--- src/rtl/ctrl_pkg.sv ---
// ctrl_pkg
// Shared types and constants for the microstep control sequencer:
//   - state_t     : sequencer states (IDLE, T0..T6, HALT)
//   - op_class_t  : coarse instruction class derived from the opcode
//   - OP_* / ALU_*: opcode values and ALU codes used by the immediate forms
//   - classify()  : opcode -> instruction class
//   - imm_alu_op(): immediate opcode -> ALU operation
//   - step_index(): state -> debug step number
package ctrl_pkg;

    typedef enum logic [3:0] {
        ST_IDLE = 4'd0,
        ST_T0   = 4'd1,
        ST_T1   = 4'd2,
        ST_T2   = 4'd3,
        ST_T3   = 4'd4,
        ST_T4   = 4'd5,
        ST_T5   = 4'd6,
        ST_T6   = 4'd7,
        ST_HALT = 4'd8
    } state_t;

    typedef enum logic [3:0] {
        CLS_RRR     = 4'd0,
        CLS_IMM     = 4'd1,
        CLS_MULDIV  = 4'd2,
        CLS_MFHI    = 4'd3,
        CLS_MFLO    = 4'd4,
        CLS_IN      = 4'd5,
        CLS_NOP     = 4'd6,
        CLS_HALT    = 4'd7,
        CLS_ILLEGAL = 4'd8
    } op_class_t;

    // Register-register ALU opcodes occupy a contiguous range.
    localparam logic [4:0] OP_RRR_LO = 5'b00011;
    localparam logic [4:0] OP_RRR_HI = 5'b01010;
    localparam logic [4:0] OP_ADDI   = 5'b01100;
    localparam logic [4:0] OP_ANDI   = 5'b01101;
    localparam logic [4:0] OP_ORI    = 5'b01110;
    localparam logic [4:0] OP_MUL    = 5'b01111;
    localparam logic [4:0] OP_DIV    = 5'b10000;
    localparam logic [4:0] OP_IN     = 5'b10110;
    localparam logic [4:0] OP_MFHI   = 5'b11000;
    localparam logic [4:0] OP_MFLO   = 5'b11001;
    localparam logic [4:0] OP_NOP    = 5'b11010;
    localparam logic [4:0] OP_HALT   = 5'b11011;

    // ALU codes the immediate forms borrow from their RRR counterparts.
    localparam logic [4:0] ALU_ADD   = 5'b00011;
    localparam logic [4:0] ALU_AND   = 5'b00101;
    localparam logic [4:0] ALU_OR    = 5'b00110;

    function automatic op_class_t classify(input logic [4:0] op);
        op_class_t cls;
        if ((op >= OP_RRR_LO) && (op <= OP_RRR_HI)) begin
            cls = CLS_RRR;
        end else begin
            case (op)
                OP_ADDI, OP_ANDI, OP_ORI: cls = CLS_IMM;
                OP_MUL, OP_DIV:           cls = CLS_MULDIV;
                OP_MFHI:                  cls = CLS_MFHI;
                OP_MFLO:                  cls = CLS_MFLO;
                OP_IN:                    cls = CLS_IN;
                OP_NOP:                   cls = CLS_NOP;
                OP_HALT:                  cls = CLS_HALT;
                default:                  cls = CLS_ILLEGAL;
            endcase
        end
        return cls;
    endfunction

    function automatic logic [4:0] imm_alu_op(input logic [4:0] op);
        logic [4:0] code;
        case (op)
            OP_ADDI: code = ALU_ADD;
            OP_ANDI: code = ALU_AND;
            OP_ORI:  code = ALU_OR;
            default: code = 5'b00000;
        endcase
        return code;
    endfunction

    // IDLE and HALT report step 0 so the debug port never shows a stale value.
    function automatic logic [2:0] step_index(input state_t s);
        logic [2:0] idx;
        case (s)
            ST_T0:   idx = 3'd0;
            ST_T1:   idx = 3'd1;
            ST_T2:   idx = 3'd2;
            ST_T3:   idx = 3'd3;
            ST_T4:   idx = 3'd4;
            ST_T5:   idx = 3'd5;
            ST_T6:   idx = 3'd6;
            default: idx = 3'd0;
        endcase
        return idx;
    endfunction

endpackage

--- src/rtl/reg_sel_dec.sv ---
// reg_sel_dec
// 4-to-16 one-hot decoder with enable, used to turn a GPR field into
// a set of per-register strobes.
//   en_i      : 1 = drive the selected bit, 0 = all outputs low
//   sel_i[3:0]: register index (R0..R15)
//   onehot_o  : one-hot (or all-zero) strobe vector
module reg_sel_dec (
    input  logic        en_i,
    input  logic [3:0]  sel_i,
    output logic [15:0] onehot_o
);

    // Decode the index into a single strobe when enabled.
    always_comb begin
        onehot_o = 16'h0000;
        if (en_i) begin
            onehot_o[sel_i] = 1'b1;
        end else begin
            onehot_o = 16'h0000;
        end
    end

endmodule

--- src/rtl/ctrl_step_seq.sv ---
// ctrl_step_seq
// Microstep control sequencer for the 32-bit single-bus datapath. Each
// instruction runs as a T0..T6 step sequence; every step drives at most one
// bus-source strobe plus the matching load, ALU and memory controls.
// Outputs are decoded from the state register and ir (MDRin also from
// mem_done) so the bus source encoder sees them in the same cycle.
// Ports:
//   clock, reset           : rising-edge clock, synchronous active-high reset
//   start                  : leave IDLE and begin the first fetch
//   ir[31:0]               : instruction (op[31:27] ra[26:23] rb[22:19] rc[18:15])
//   mem_done               : memory read data valid
//   r_out/r_in[15:0]       : GPR out-strobes / load strobes (one-hot)
//   HIout..Cout            : remaining bus-source strobes
//   PCin..LOin             : register loads
//   inc_pc, read, alu_op   : ALU PC+1 select, memory read, ALU operation
//   step, done, illegal, halted : debug step, end-of-instruction, bad opcode, halt
module ctrl_step_seq
    import ctrl_pkg::*;
(
    input  logic        clock,
    input  logic        reset,
    input  logic        start,
    input  logic [31:0] ir,
    input  logic        mem_done,
    output logic [15:0] r_out,
    output logic        HIout,
    output logic        LOout,
    output logic        ZHighout,
    output logic        ZLowout,
    output logic        PCout,
    output logic        MDRout,
    output logic        InPortout,
    output logic        Cout,
    output logic [15:0] r_in,
    output logic        PCin,
    output logic        IRin,
    output logic        MARin,
    output logic        MDRin,
    output logic        Yin,
    output logic        Zin,
    output logic        HIin,
    output logic        LOin,
    output logic        inc_pc,
    output logic        read,
    output logic [4:0]  alu_op,
    output logic [2:0]  step,
    output logic        done,
    output logic        illegal,
    output logic        halted
);

    state_t     state_q;
    state_t     state_d;
    op_class_t  cls_s;
    logic [4:0] opcode_s;
    logic [3:0] ra_s;
    logic [3:0] rb_s;
    logic [3:0] rc_s;
    logic       rout_en_s;
    logic [3:0] rout_sel_s;
    logic       rin_en_s;
    logic       unused_ir_s;

    assign opcode_s    = ir[31:27];
    assign ra_s        = ir[26:23];
    assign rb_s        = ir[22:19];
    assign rc_s        = ir[18:15];
    // Low IR bits carry immediates for the datapath, not for sequencing.
    assign unused_ir_s = ^ir[14:0];
    assign cls_s       = classify(opcode_s);
    assign step        = step_index(state_q);

    // Source-side GPR strobe: rb in T3, rc in T4.
    reg_sel_dec u_rout_dec (
        .en_i     (rout_en_s),
        .sel_i    (rout_sel_s),
        .onehot_o (r_out)
    );

    // Destination-side GPR strobe: always ra.
    reg_sel_dec u_rin_dec (
        .en_i     (rin_en_s),
        .sel_i    (ra_s),
        .onehot_o (r_in)
    );

    // Next-state selection for the step sequence.
    always_comb begin
        state_d = state_q;
        case (state_q)
            ST_IDLE: begin
                if (start) begin
                    state_d = ST_T0;
                end else begin
                    state_d = ST_IDLE;
                end
            end
            ST_T0: state_d = ST_T1;
            ST_T1: begin
                if (mem_done) begin
                    state_d = ST_T2;
                end else begin
                    state_d = ST_T1;
                end
            end
            ST_T2: state_d = ST_T3;
            ST_T3: begin
                case (cls_s)
                    CLS_RRR, CLS_IMM, CLS_MULDIV: state_d = ST_T4;
                    CLS_HALT:                     state_d = ST_HALT;
                    default:                      state_d = ST_T0;
                endcase
            end
            ST_T4: begin
                case (cls_s)
                    CLS_RRR, CLS_IMM, CLS_MULDIV: state_d = ST_T5;
                    default:                      state_d = ST_T0;
                endcase
            end
            ST_T5: begin
                if (cls_s == CLS_MULDIV) begin
                    state_d = ST_T6;
                end else begin
                    state_d = ST_T0;
                end
            end
            ST_T6:   state_d = ST_T0;
            ST_HALT: state_d = ST_HALT;
            default: state_d = ST_IDLE;
        endcase
    end

    // State register; reset wins over everything, including HALT and T1 waits.
    always_ff @(posedge clock) begin
        if (reset) begin
            state_q <= ST_IDLE;
        end else begin
            state_q <= state_d;
        end
    end

    // Control decode for the current step; defaults keep every strobe low.
    always_comb begin
        HIout      = 1'b0;
        LOout      = 1'b0;
        ZHighout   = 1'b0;
        ZLowout    = 1'b0;
        PCout      = 1'b0;
        MDRout     = 1'b0;
        InPortout  = 1'b0;
        Cout       = 1'b0;
        PCin       = 1'b0;
        IRin       = 1'b0;
        MARin      = 1'b0;
        MDRin      = 1'b0;
        Yin        = 1'b0;
        Zin        = 1'b0;
        HIin       = 1'b0;
        LOin       = 1'b0;
        inc_pc     = 1'b0;
        read       = 1'b0;
        alu_op     = 5'b00000;
        done       = 1'b0;
        illegal    = 1'b0;
        halted     = 1'b0;
        rout_en_s  = 1'b0;
        rout_sel_s = rb_s;
        rin_en_s   = 1'b0;
        case (state_q)
            ST_T0: begin
                PCout  = 1'b1;
                MARin  = 1'b1;
                inc_pc = 1'b1;
                Zin    = 1'b1;
            end
            ST_T1: begin
                ZLowout = 1'b1;
                PCin    = 1'b1;
                read    = 1'b1;
                // MDR captures only on the cycle the memory returns data.
                MDRin   = mem_done;
            end
            ST_T2: begin
                MDRout = 1'b1;
                IRin   = 1'b1;
            end
            ST_T3: begin
                case (cls_s)
                    CLS_RRR, CLS_IMM, CLS_MULDIV: begin
                        rout_en_s  = 1'b1;
                        rout_sel_s = rb_s;
                        Yin        = 1'b1;
                    end
                    CLS_MFHI: begin
                        HIout    = 1'b1;
                        rin_en_s = 1'b1;
                        done     = 1'b1;
                    end
                    CLS_MFLO: begin
                        LOout    = 1'b1;
                        rin_en_s = 1'b1;
                        done     = 1'b1;
                    end
                    CLS_IN: begin
                        InPortout = 1'b1;
                        rin_en_s  = 1'b1;
                        done      = 1'b1;
                    end
                    CLS_NOP, CLS_HALT: begin
                        done = 1'b1;
                    end
                    default: begin
                        illegal = 1'b1;
                    end
                endcase
            end
            ST_T4: begin
                case (cls_s)
                    CLS_RRR, CLS_MULDIV: begin
                        rout_en_s  = 1'b1;
                        rout_sel_s = rc_s;
                        Zin        = 1'b1;
                        alu_op     = opcode_s;
                    end
                    CLS_IMM: begin
                        Cout   = 1'b1;
                        Zin    = 1'b1;
                        alu_op = imm_alu_op(opcode_s);
                    end
                    default: begin
                        alu_op = 5'b00000;
                    end
                endcase
            end
            ST_T5: begin
                ZLowout = 1'b1;
                if (cls_s == CLS_MULDIV) begin
                    LOin = 1'b1;
                end else begin
                    rin_en_s = 1'b1;
                    done     = 1'b1;
                end
            end
            ST_T6: begin
                ZHighout = 1'b1;
                HIin     = 1'b1;
                done     = 1'b1;
            end
            ST_HALT: begin
                halted = 1'b1;
            end
            default: begin
                halted = 1'b0;
            end
        endcase
    end

endmodule

--- config.mk ---
export PLATFORM = asap7
export DESIGN_NAME = ctrl_step_seq
export DESIGN_NICKNAME = d
export VERILOG_FILES = /design/src/rtl/ctrl_pkg.sv /design/src/rtl/reg_sel_dec.sv /design/src/rtl/ctrl_step_seq.sv
export SDC_FILE = /design/constraint.sdc
export NUM_CORES = 1
export LEC_CHECK = 0
export ABC_AREA = 1
export BUFFER_PORTS_ARGS = -buffer_cell BUFx2_ASAP7_75t_R
export CAP_MARGIN = 15
export CORE_MARGIN = 2.5
export CORE_UTILIZATION = 30
export CORNER = BC
export CTS_CLUSTER_SIZE = 25
export DETAILED_ROUTE_END_ITERATION = 10
export SLEW_MARGIN = 20
export SYNTH_ARGS = -nofsm -noshare
export SYNTH_HDL_FRONTEND = slang
export SYNTH_SLANG_ARGS = --single-unit
--- constraint.sdc ---
# times in ps, capacitances in fF
create_clock -name clock -period 279 [get_ports clock]
set_input_delay 41.85 -clock clock [delete_from_list [all_inputs] [get_ports clock]]
set_output_delay 41.85 -clock clock [all_outputs]
set_load 3 [all_outputs]
Word level (Yosys, flattened, before mapping) --
Memory sizes are Yosys's and may differ from the RTL's. Index checks and enable logic that the tools add are counted. Widths: inputs -> output; s select.
Word-level totals: flip-flop bits (word level) 4, ROM bits 128, input bits 36, output and inout port bits 61, logic and storage cells 85, memories 1
Operators by class: $lt $le $gt $ge 6, eq/ne operators 18, muxes and demuxes 48, reduce and logical (&&, ||, !) cells 11
Memory list:
- (no name shown) | depth 32, width 4, read ports 1, clocked after memory_dff 0, wr ports 0, line ctrl_pkg.sv:59 | case (op)
Operators with widths (number):
- $pmux 4 s9 | 1
- $eq 4x3->1 const B | 8
- $mux 16 | 2
- $mux 1 | 29
- $pmux 3 s6 | 1
- $eq 4x2->1 const B | 4
- $eq 5x4->1 const B | 3
- $mux 4 | 3
- $lt 4x5->1 const B | 2
- $pmux 5 s2 | 1
- $pmux 3 s3 | 1
- $demux 1 s4 | 2
- $eq 4x1->1 const B | 2
- $ge 4x1->1 const B | 2
- $logic_not 4->1 | 2
- $pmux 4 s2 | 1
- $reduce_or 8->1 | 1
- $mux 3 | 2
- $pmux 1 s2 | 3
- $reduce_or 3->1 | 2
- $ge 5x2->1 const B | 1
- $le 5x4->1 const B | 1
- $mux 5 | 1
- $reduce_or 5->1 | 1
- other kinds (4) | 7

Logic depth before layout (Yosys ltp) --
Gate-level depths: netlist (run 1).
word-level depth 12, gate-level depth with buffers 13, depth with buffers taken out 13

Modules after synthesis --
A second synthesis (run 1) with hierarchy kept.
Unflattened totals: cell total of the unflattened synthesis 193, area, all modules 20.951 um2
Modules (own cells, without submodules):
- ctrl_step_seq | times used 1, cells an instance 135, area each 14.128 um2, sequential area each 1.166 um2
- reg_sel_dec (u_rout_dec) | times used 1, cells an instance 29, area each 3.441 um2, sequential area each 0.000 um2
- reg_sel_dec (u_rin_dec) | times used 1, cells an instance 29, area each 3.383 um2, sequential area each 0.000 um2

Worst setup path before layout (run 1) --
OpenSTA, ideal clock, no wires.
kind input to output, start point input port ir[28], end point output port r_out[0], arrival time 222.8 ps, data required time 237.2 ps, setup slack 14.4 ps, stages 12, buffers on the path 1, path through BUFx6f -> NAND2x1 -> OAI21x1 -> NAND2x1 -> OAI21x1 -> NOR2x2 -> NAND2x2 -> NAND2x2 -> NAND2x2 -> INVx4 -> NAND2x2 -> NOR2x1
On the way: longest elaborated chain between the ends 12, elaborated cells on any way between the ends 21, classes of those cells 4 x order compare; 2 x eq/ne; 9 x mux; 5 x reduce/logical; 1 x memory
Ends and longest elaborated chain:
- start: declaration | line ctrl_step_seq.sv:23 | input logic [31:0] ir,
- branches (longest 2 deep; another with $mem_v2 32x4)
- $mux 4 (*) | line ctrl_pkg.sv:56 | if ((op >= OP_RRR_LO) && (op <= OP_RRR_HI)) begin
- $eq 4x2->1 or $logic_not 4->1 (tied branches) | line ctrl_step_seq.sv:188, ctrl_step_seq.sv:218
- $reduce_or 2->1
- $mux 4 | line ctrl_step_seq.sv:218 | case (cls_s)
- $mux 4
- $lt 4x5->1 (implied by the code) or $ge 4x1->1 (tied branches) | line reg_sel_dec.sv:17 | onehot_o[sel_i] = 1'b1;
- $logic_and 1x1->1 (implied by the code) | line reg_sel_dec.sv:17
- $mux 1 (implied by the code) | line reg_sel_dec.sv:17
- $demux 1 s4 | line reg_sel_dec.sv:17
- $mux 16 (*) | line reg_sel_dec.sv:16 | if (en_i) begin
- end: declaration | line ctrl_step_seq.sv:25 | output logic [15:0] r_out,
Mark *: on every way between the ends.

Worst setup path after layout (run 1) --
start point input port ir[30], end point output port r_out[4]
Same word-level chain as after synthesis.

==> impl_metrics.yaml, run 1 <==
outcome:
  status: "finished, violations left"
  violations: "setup timing"
setup_path:
  crit_type: "in2out"
  start_kind: "primary input"
  cp.required_ps: 237
  crit_top_cell: "NAND2x2"
  crit_arrival_ps: 238
  cp_num_buf_inv: 5
  crit_path_top_delay_cell: "AOI21x1"
  cp_max_fo: 6
  slowest_delay_ps: 18
  crit_family: "simple AND/OR/NAND/NOR gates"
  worstPathCellList: "BUFx12f -> INVx8 -> NOR2x2 -> AOI21x1 -> NOR2x2 -> INVx2 -> OAI21x1 -> NOR2x2 -> NAND2x2 -> NAND2x2 -> NAND2x2 -> BUFx6f -> NAND2x2 -> NOR2x1 -> BUFx3"
  end_kind: "output pin"
sta:
  finalHoldViolations: 0
  skew_ps: 0.777
  finalMaxSlewViolations: 0
  setup_violations: 3
  relSlewSlack_pct: 87.0
  tightest_slew_ps: 41.5
  holdWs_ps: 42.7
  period_needed_ps: 280
  fin_ws_ps: -1.12
  period_share_pct: 100
  rsz0062_at_grt: "yes"
  max_freq_mhz: 3570
global_route:
  grt_max_degree: 8
  grt.total_usage_pct: 4.15
  grt-ovfl-total: 0
  grt_pass1_vias: 1890
  grt_pass1_wl_um: 951
cts:
  postCtsHoldBufs: 0
  htree_levels: 1
  clk_pin_slew_ps: 7
  clk_latency_ps: 25
  cts_buffer_depth: 2
  clkSinkCount: 4
  cts_made_buffers: 3
  cts_root_buf: "BUFx2"
  tritoncts: "built"
hold_path:
  hp-class: "in2reg"
cells_and_area:
  area_growth_pct: 58.2
  top_register: "state_q"
  instances_no_fill: 371
  drive_above_1_share_pct: 55.9
  antennaDiodeCount: 0
  final_util_pct: 49.9
  reg_top3: "state_q x4"
  fin_nets: 351
  largest_register_ffs: 4
power_and_ir_drop:
  p_sw_share_pct: 44.5
  combinationalPowerShare_pct: 68.9
  powerDensity_nw_per_um2: 4780
  peakVddDrop_mv: 1.26
  p_int_w: 0.0000845
  power_frac_clock_pct: 14.7
  power_w: 0.000152
  seqPwrFrac_pct: 16.4
  p_leak_nw: 23.2
  p_sw_w: 0.0000678
routing:
  routedWlPerCell_um: 1.64
  routed_wl_um: 609
  route.vias.total: 1932
  routed_via_density: 5.21
  ant_nets: 0
  drc_errors: 0
  dr.first_iter.drc_count: 28
  dr.pass1.iters: 4
floorplanning:
  std_cell_rows: 29
  coreArea_um2: 63.8
  die-area_um2: 174
  die_h_um: 13.2
  io_pins: 97
  initial_core_util_pct: 31.6
  dieWidth_um: 13.2
synthesis:
  netlist_instances: 200
  synth_cell_types: 27
  synth_area_um2: 20.2
  ys_ff_latch: 4
  yosysWarnings: 1
  synth-seq-area-share_pct: 5.79
  syn_avg_cell_area_um2: 0.101
  syn_nets: 236
placed_design:
  dp_hpwl_um: 577
  dp_slack_ps: -20.3
  place.gp.congestion: 0.521
  placed_cells: 363
  port_buffers: 81
run:
  maxCapViolations: 0
-- final cells by class --
cell class | instances | area (µm²)
Clock buffer | 3 | 0.219
Sequential cell | 4 | 1.17
Timing Repair Buffer | 119 | 10.4
Tap cell | 58 | 1.69
Multi-Input combinational cell | 159 | 16.8
Fill cell | 376 | 32.0
Inverter | 28 | 1.57
-- repair_timing --
action,4_1_cts,5_1_grt
setup buffers,3,2
endpoints found under the setup margin,35,34
resized for setup,37,4
pin swaps,29,23
endpoints found under the hold margin,0,0
-- cells by family (layout without fill, tap and decap cells) --
group	after synthesis	after routing	synth area share (%)
compound gates	33	33	18.9
buf+inv	37	150	11.3
flops	4	4	5.79
simple gates	126	126	64.0
-- synth_stat cells --
cell type | number | area share (%)
NOR2x2 | 5 | 3.6
NAND2x1 | 21 | 9.1
OAI21x1 | 12 | 6.9
NOR2x1 | 54 | 23
BUFx2 | 7 | 2.5
NOR3x2 | 1 | 1.4
INVx3 | 2 | 0.72
NOR3x1 | 1 | 0.80
AND4x1 | 1 | 0.51
OA211x2 | 1 | 0.58
INVx2 | 4 | 1.2
AND2x4 | 1 | 0.72
NAND2x2 | 21 | 15
AOI22x1 | 1 | 0.72
BUFx6f | 2 | 1.4
AO21x1 | 4 | 1.7
AND3x2 | 1 | 0.51
AOI21x1 | 10 | 5.8
AND3x1 | 9 | 3.9
AOI211x1 | 1 | 0.87
AO32x1 | 3 | 1.7
AND2x2 | 9 | 3.9
OA21x2 | 1 | 0.51
INVx1 | 19 | 4.1
OR3x1 | 2 | 0.87
DFFHQNx1 | 4 | 5.8
INVx4 | 3 | 1.3
-- power by group through the flow --
stage / logic [W] / clock network, W / registers (W)
after floorplan: 0.0000667 / 0 / 0.0000260
after global placement: 0.0000978 / 0 / 0.0000254
after detailed placement: 0.0000980 / 0 / 0.0000255
after CTS: 0.000104 / 0.0000225 / 0.0000250
after global routing: 0.000110 / 0.0000240 / 0.0000251
final: 0.000105 / 0.0000224 / 0.0000250
-- through the flow --
step,TNS (ps),area [µm²]
2_1_floorplan,0,20.1
4_1_cts,-53.0,31.5
3_5_place_dp,-545,29.9
6_report,-1.74,31.9
5_1_grt,-262,31.9
3_3_place_gp,-542,29.9
-- final timing paths --
check | end | startpoint | cells past startpoint | slack (ps)
hold reg to reg | state_q[3]$_SDFF_PP0_ | state_q[3]$_SDFF_PP0_ | 2 | 49
setup reg to reg | state_q[2]$_SDFF_PP0_ | state_q[0]$_SDFF_PP0_ | 8 | 107
hold / removal | state_q[3]$_SDFF_PP0_ | reset | 3 | 43
setup / recovery | r_out[4] | ir[30] | 15 | -1
-- cell usage in the layout (no fill, tap or decap), drive strengths merged --
cell	n
AOI21	10
AND3	10
AO32	3
OR3	2
NOR3	2
AO21	4
AOI211	1
NAND2	42
NOR2	59
BUF	122
AND2	10
OA211	1
DFFHQN	4
AND4	1
OAI21	12
AOI22	1
INV	28
OA21	1
-- tightest hold or removal path: cells and delay by family --
kind                   cells  cell delay, ps
AO/OA/AOI/OAI              2              26
buffers and inverters      1              10
-- per-layer routing --
layer	wire [µm]	global-route usage, %	vias to the layer above	part of all wire (%)
M4	81	2.71	47	13
M6	0	0	0	0
M7	0	0	-	0
M1	-	-	846	-
M2	212	7.56	928	35
M5	52	2.21	0	8.5
M3	262	7.88	111	43
No activity file was read; power rests on OpenSTA's default activity.
==> run 2: changes to the inputs <==
Settings changed: ABC_AREA 1 to unset, SETUP_SLACK_MARGIN set to 20.0.
==> run 2 against run 1 <==
The run now ends clean; maximum frequency rose by 7.7%; via count rose by 18%; first-iteration DRC count rose by 89%; core utilization fell by 3.9 points; global-route usage rose by 0.81 points; synthesized cell count fell by 2.0%; register-to-register slack got worse by 20 ps; die area fell by 2.2%; largest cell class unchanged.
==> impl_metrics.yaml, run 2 <==
cells_and_area:
  fillers: 373
  instances_no_fill: 350
  final_common_cell: "BUFx2"
  area_growth_pct: 48.4
  fin_nets: 330
  layout_common_cells: "BUFx2, BUFx3, AND3x1"
  final_util_pct: 46.1
  top_register: "state_q"
  reg_top3: "state_q x4"
  antennaDiodeCount: 0
  drive_above_1_share_pct: 61.0
  largest_register_ffs: 4
synthesis:
  synth.most_common_cell: "AND3x1"
  yosysWarnings: 1
  synth_fa_ha_area_share_pct: 0
  synth_comb_area_leader: "simple AND/OR/NAND/NOR gates"
  synth-seq-area-share_pct: 6.00
  synth_area_um2: 19.4
  ys.flop_type: "DFFHQNx1"
  yosysTopAreaCell: "AND3x1"
  yosys-top-cells-count: "AND3x1, AND2x2, NOR2x1, AO21x1, INVx1"
  syn_avg_cell_area_um2: 0.0992
  yosys.area_share.simple_pct: 49.9
  netlist_instances: 196
  yosysTopAreaCellShare_pct: 12.2
  ys_ff_latch: 4
  synth_xor_xnor_area_share_pct: 3.30
  synthArstFlopShare_pct: 0
  netlist_top_cells_area: "AND3x1, AND2x2, OA21x2"
  syn_nets: 232
  synth_compound_area_share_pct: 27.9
  synth_cell_types: 30
setup_path:
  end_kind: "output pin"
  reg2reg_depth: 8
  r2r_slack_ps: 86
  crit_arrival_ps: 218
  worstReg2RegEnd: "state_q[0]$_SDFF_PP0_"
  r2r-start: "state_q[3]$_SDFF_PP0_"
  start_kind: "flop"
  cp_max_fo: 8
  cp.required_ps: 237
  crit_type: "reg2out"
power_and_ir_drop:
  powerDensity_nw_per_um2: 5770
  p_leak_nw: 20.6
  peakVddDrop_mv: 1.27
placed_design:
  placed_cells: 333
  port_buffers: 81
  place.gp.congestion: 0.507
  dp_hpwl_um: 591
floorplanning:
  dieWidth_um: 13.0
  initial_core_util_pct: 31.1
  die-area_um2: 170
  std_cell_rows: 29
  io_pins: 97
  die_h_um: 13.0
  coreArea_um2: 62.6
routing:
  route.m3.wl_um: 310
  dr.first_iter.drc_count: 53
  wl_m2_um: 283
  ant_nets: 0
  route.m4.wl_um: 110
  routed_via_density: 6.50
  routedWlPerCell_um: 2.16
  route.vias.total: 2275
  dr.pass1.iters: 4
  drc_errors: 0
  routed_wl_um: 755
hold_path:
  worstHoldEndpoint: "state_q[1]$_SDFF_PP0_"
  hold_start: "reset"
  hp-class: "in2reg"
  hold_depth: 4
run:
  maxCapViolations: 0
global_route:
  grt_pass1_vias: 2015
  grt.total_usage_pct: 4.96
  grt_pass1_wl_um: 1080
  grt-ovfl-total: 0
  grt_max_degree: 12
cts:
  clk_latency_ps: 26
  cts_made_buffers: 3
  clk_pin_slew_ps: 8
  cts_root_buf: "BUFx2"
  tritoncts: "built"
  postCtsHoldBufs: 0
  cts_buffer_depth: 2
  clkSinkCount: 4
  htree_levels: 1
sta:
  holdWs_ps: 45.4
  finalMaxSlewViolations: 0
  period_needed_ps: 260
  setup_violations: 0
  max_freq_mhz: 3840
  skew_ps: 0.866
  tns_ps: 0
  finalHoldViolations: 0
  relSlewSlack_pct: 90.6
  rsz0062_at_grt: "yes"
  tightest_slew_ps: 30.2
  period_share_pct: 93.2
outcome:
  status: "finished, final reports clean"
run 2: cell count changes after synthesis, moves of 5 or more:
cell     change
NOR2x1      -37
NAND2x2     -21
AND3x1      +18
OA21x2      +14
AO21x1      +12
OAI21x1     -12
AND2x2      +11
NAND2x1     -11
AND4x1       +8
AOI21x1      -7
OR4x1        +6
NOR2x2       -5
run 2: cells by family (layout without fill, tap and decap cells):
logic type	after synthesis	count (layout)
DFF	4	4
xor gates and xnor gates	4	4
and+or+nand+nor	104	105
AOI/OAI and AO/OA	49	51
buffers and inverters	35	128
run 2: through the flow:
stage                     area (µm²)  worst slack [ps]  power, W
after floorplan                 19.4              37.2  0.000105
after global placement          26.7              12.3  0.000129
after detailed placement        26.7              11.8  0.000130
after CTS                       28.2              18.7  0.000161
after global routing            28.8              14.4  0.000172
final                           28.8              18.9  0.000167
run 2: cell type report:
class | count | area, µm² | area share (%)
timing repair buffer | 107 | 8.53 | 29.6
clock buffer | 3 | 0.219 | 0.758
tap | 58 | 1.69 | 5.86
sequential | 4 | 1.21 | 4.20
multi-input combinational | 160 | 16.3 | 56.6
inverter | 18 | 0.875 | 3.03
run 2: worst max-delay path by stage:
stage,start,endpoint
after global routing,state_q[3]$_SDFF_PP0_,r_in[15]
after CTS,state_q[3]$_SDFF_PP0_,r_out[0]
after floorplan,state_q[1]$_SDFF_PP0_,r_in[7]
after detailed placement,ir[29],r_out[0]
final,state_q[3]$_SDFF_PP0_,r_in[15]
after global placement,ir[29],r_out[10]
run 2: worst max-delay path: stages, from the launching register on:
cell,delay [ps]
DFFHQNx2,48
BUFx3,17
AND2x2,18
AND3x2,26
AO221x2,34
AND5x1,30
BUFx3,16
run 2: repair_timing:
| action | in CTS | in global routing |
|---|---|---|
| setup buffers | 8 | 3 |
| resized for setup | 13 | 17 |
| pin swaps | 4 | 10 |
| setup endpoints to repair | 32 | 24 |
| gates cloned | 3 | 0 |
run 2: report_power, final:
part,internal [W],switching [W],total [W]
sequential,0.0000255,0.00000315,0.0000287
combinational,0.0000563,0.0000579,0.000114
clock,0.0000142,0.00000944,0.0000236
total,0.0000960,0.0000705,0.000167
run 2: per-layer routing:
metal | vias to the layer above | track usage (%) | part of all wire (%)
M1 | 905 | - | -
M2 | 1172 | 10.8 | 37
M3 | 161 | 8.66 | 41
M4 | 37 | 2.99 | 15
M5 | 0 | 1.89 | 6.8
M6 | 0 | 0 | 0
M7 | - | 0 | 0
==> run 3: changes to the inputs <==
Settings changed: PLACE_DENSITY_LB_ADDON set to 0.12, SYNTH_HIERARCHICAL set to 1, SYNTH_MINIMUM_KEEP_SIZE set to 0.
Clock period 279 ps to 251 ps, I/O delays scaled along.
==> run 3 against run 2 <==
The flow now finishes with violations (setup timing); first-iteration DRC count rose by 5.7%; largest cell class unchanged; clock-buffer cell count did not move; critical path depth rose by 2; worst hold slack got worse by 4.7 ps.
==> impl_metrics.yaml, run 3 <==
synthesis:
  synth_xor_xnor_area_share_pct: 0.891
  syn_nets: 212
  synth_cell_types: 31
  synth_compound_area_share_pct: 22.8
  yosysWarnings: 34
  synthArstFlopShare_pct: 0
  syn_avg_cell_area_um2: 0.102
  synth_area_um2: 18.0
  synth_comb_area_leader: "simple AND/OR/NAND/NOR gates"
  ys_ff_latch: 4
  ys.flop_type: "DFFHQNx1"
  yosysTopAreaCell: "AND3x1"
  netlist_instances: 176
  yosysTopAreaCellShare_pct: 13.1
  yosys-top-cells-count: "AND3x1, AND5x1, AND2x2, OA211x2"
  synth-seq-area-share_pct: 6.48
  yosys.area_share.simple_pct: 51.8
  synth_fa_ha_area_share_pct: 0
  synth.most_common_cell: "AND3x1"
  netlist_top_cells_area: "AND3x1, AND5x1, BUFx6f"
placed_design:
  place.gp.congestion: 0.534
  dp_hpwl_um: 597
  port_buffers: 81
  dpl_cell_area_um2: 31.1
  dp_slack_ps: -16.3
hold_path:
  hold_depth: 4
  hp-class: "in2reg"
  hold_start: "reset"
  worstHoldEndpoint: "state_q[1]$_SDFF_PP0_"
cells_and_area:
  fin_nets: 326
  layout_common_cells: "BUFx2, BUFx3, BUFx6f"
  fillers: 344
  final_util_pct: 62.2
  final_common_cell: "BUFx2"
  drive_above_1_share_pct: 78.1
  top_register: "state_q"
  reg_top3: "state_q x4"
  area.sequential_um2: 1.17
  multi_input_area_um2: 17.8
  area_growth_pct: 93.1
  fin_area_um2: 34.7
  largest_register_ffs: 4
  antennaDiodeCount: 0
routing:
  dr.pass1.iters: 3
  route.vias.total: 2135
  dr.first_iter.drc_count: 56
  routed_wl_um: 713
  routed_via_density: 6.24
  routedWlPerCell_um: 2.08
  ant_nets: 0
  drc_errors: 0
global_route:
  m2_usage_pct: 9.52
  grt-ovfl-total: 0
  use_m3_pct: 11.0
  grt_pass1_vias: 2088
  m4_usage_pct: 1.96
  grt_max_degree: 11
  grt_pass1_wl_um: 1080
  grt.busiest_layer: "M3"
  grt.total_usage_pct: 5.02
power_and_ir_drop:
  p_sw_share_pct: 42.6
  combinationalPowerShare_pct: 67.8
  p_leak_nw: 27.4
  p_int_w: 0.0000953
  seqPwrFrac_pct: 17.1
  powerDensity_nw_per_um2: 4780
  power_w: 0.000166
  p_sw_w: 0.0000708
  peakVddDrop_mv: 1.11
  power_frac_clock_pct: 15.1
setup_path:
  worstReg2RegEnd: "state_q[3]$_SDFF_PP0_"
  reg2reg_depth: 6
  start_kind: "flop"
  crit_type: "reg2out"
  cp_max_fo: 5
  r2r-start: "state_q[2]$_SDFF_PP0_"
  cp.required_ps: 213
  r2r_slack_ps: 94
  crit_arrival_ps: 226
  end_kind: "output pin"
run:
  maxCapViolations: 0
sta:
  finalHoldViolations: 0
  skew_ps: 0.758
  period_needed_ps: 263
  period_share_pct: 105
  fin_ws_ps: -12.3
  relSlewSlack_pct: 85.6
  finalMaxSlewViolations: 0
  tns_ps: -319
  max_freq_mhz: 3800
  rsz0062_at_grt: "yes"
  setup_violations: 31
  tightest_slew_ps: 46.1
floorplanning:
  std_cell_rows: 27
  die-area_um2: 162
  die_h_um: 12.7
  dieWidth_um: 12.7
  coreArea_um2: 55.9
  initial_core_util_pct: 32.2
  io_pins: 97
cts:
  htree_levels: 1
  clk_latency_ps: 25
  cts_made_buffers: 3
  postCtsHoldBufs: 0
  clkSinkCount: 4
  cts_buffer_depth: 2
  tritoncts: "built"
  clk_pin_slew_ps: 7
  cts_root_buf: "BUFx2"
outcome:
  status: "finished, violations left"
  violations: "setup timing"
[run 3: cell count changes after synthesis, moves of 5 or more]
cell and change:
AND5x1 +17, NOR2x1 -14, OA211x2 +10, AND2x2 -8
INVx1 -8, AO21x1 -7, NAND2x1 -7, OA21x2 -7
INVx2 +6, AO21x2 +5, BUFx6f +5
[run 3: per-stage QoR]
stage,hold WS (ps),cells
after floorplan,54.3,176
after global placement,67.0,332
after detailed placement,67.2,332
after CTS,40.6,340
after global routing,41.9,342
final,40.7,342
[run 3: cell type report]
class	instances	share of cell area (%)
multi-input cells	133	51.3
repair buffers	130	37.0
well taps	54	4.53
flip-flops and latches	4	3.36
inverters	18	3.19
clock buffers	3	0.629
[run 3: how the worst max path moves through the flow]
stage                     end                   from  slack, ps
detailed placement   r_out[4]                 ir[27]        -16
floorplan           r_out[10]  state_q[2]$_SDFF_PP0_         12
finish                r_in[7]  state_q[3]$_SDFF_PP0_        -12
global route         r_in[11]  state_q[3]$_SDFF_PP0_        -17
global placement     r_out[5]                 ir[27]        -17
CTS                   r_in[7]  state_q[3]$_SDFF_PP0_        -12
[run 3: worst max-delay path, stage by stage (launching register included)]
cell      delay (ps)
DFFHQNx1          45
BUFx3             18
AND3x1            19
AND2x2            17
AO32x1            21
OR2x2             21
AND3x4            25
AND3x4            20
BUFx6f            12
[run 3: what timing repair did]
action / in CTS / in global routing
setup endpoints to repair: 32 / 35
resized for setup: 74 / 7
pin swaps: 16 / 10
setup buffers: 5 / 2
[run 3: power groups by stage]
stage | sequential (W) | combinational (W) | clock (W)
floorplan | 0.0000281 | 0.0000792 | 0
detailed placement | 0.0000289 | 0.000109 | 0
CTS | 0.0000284 | 0.000112 | 0.0000250
finish | 0.0000284 | 0.000113 | 0.0000250
global placement | 0.0000290 | 0.000109 | 0
global route | 0.0000285 | 0.000118 | 0.0000261
[run 3: metal layers]
metal / vias up / routed length (µm)
M1: 890 / -
M2: 1071 / 238
M3: 115 / 364
M7: - / 0
M6: 0 / 0
M5: 2 / 48
M4: 57 / 61
[run 3: logic make-up after synthesis]
kind of cell / Yosys count
compound gates: 39
xor+xnor: 1
buf+inv: 39
flops: 4
simple gates: 93
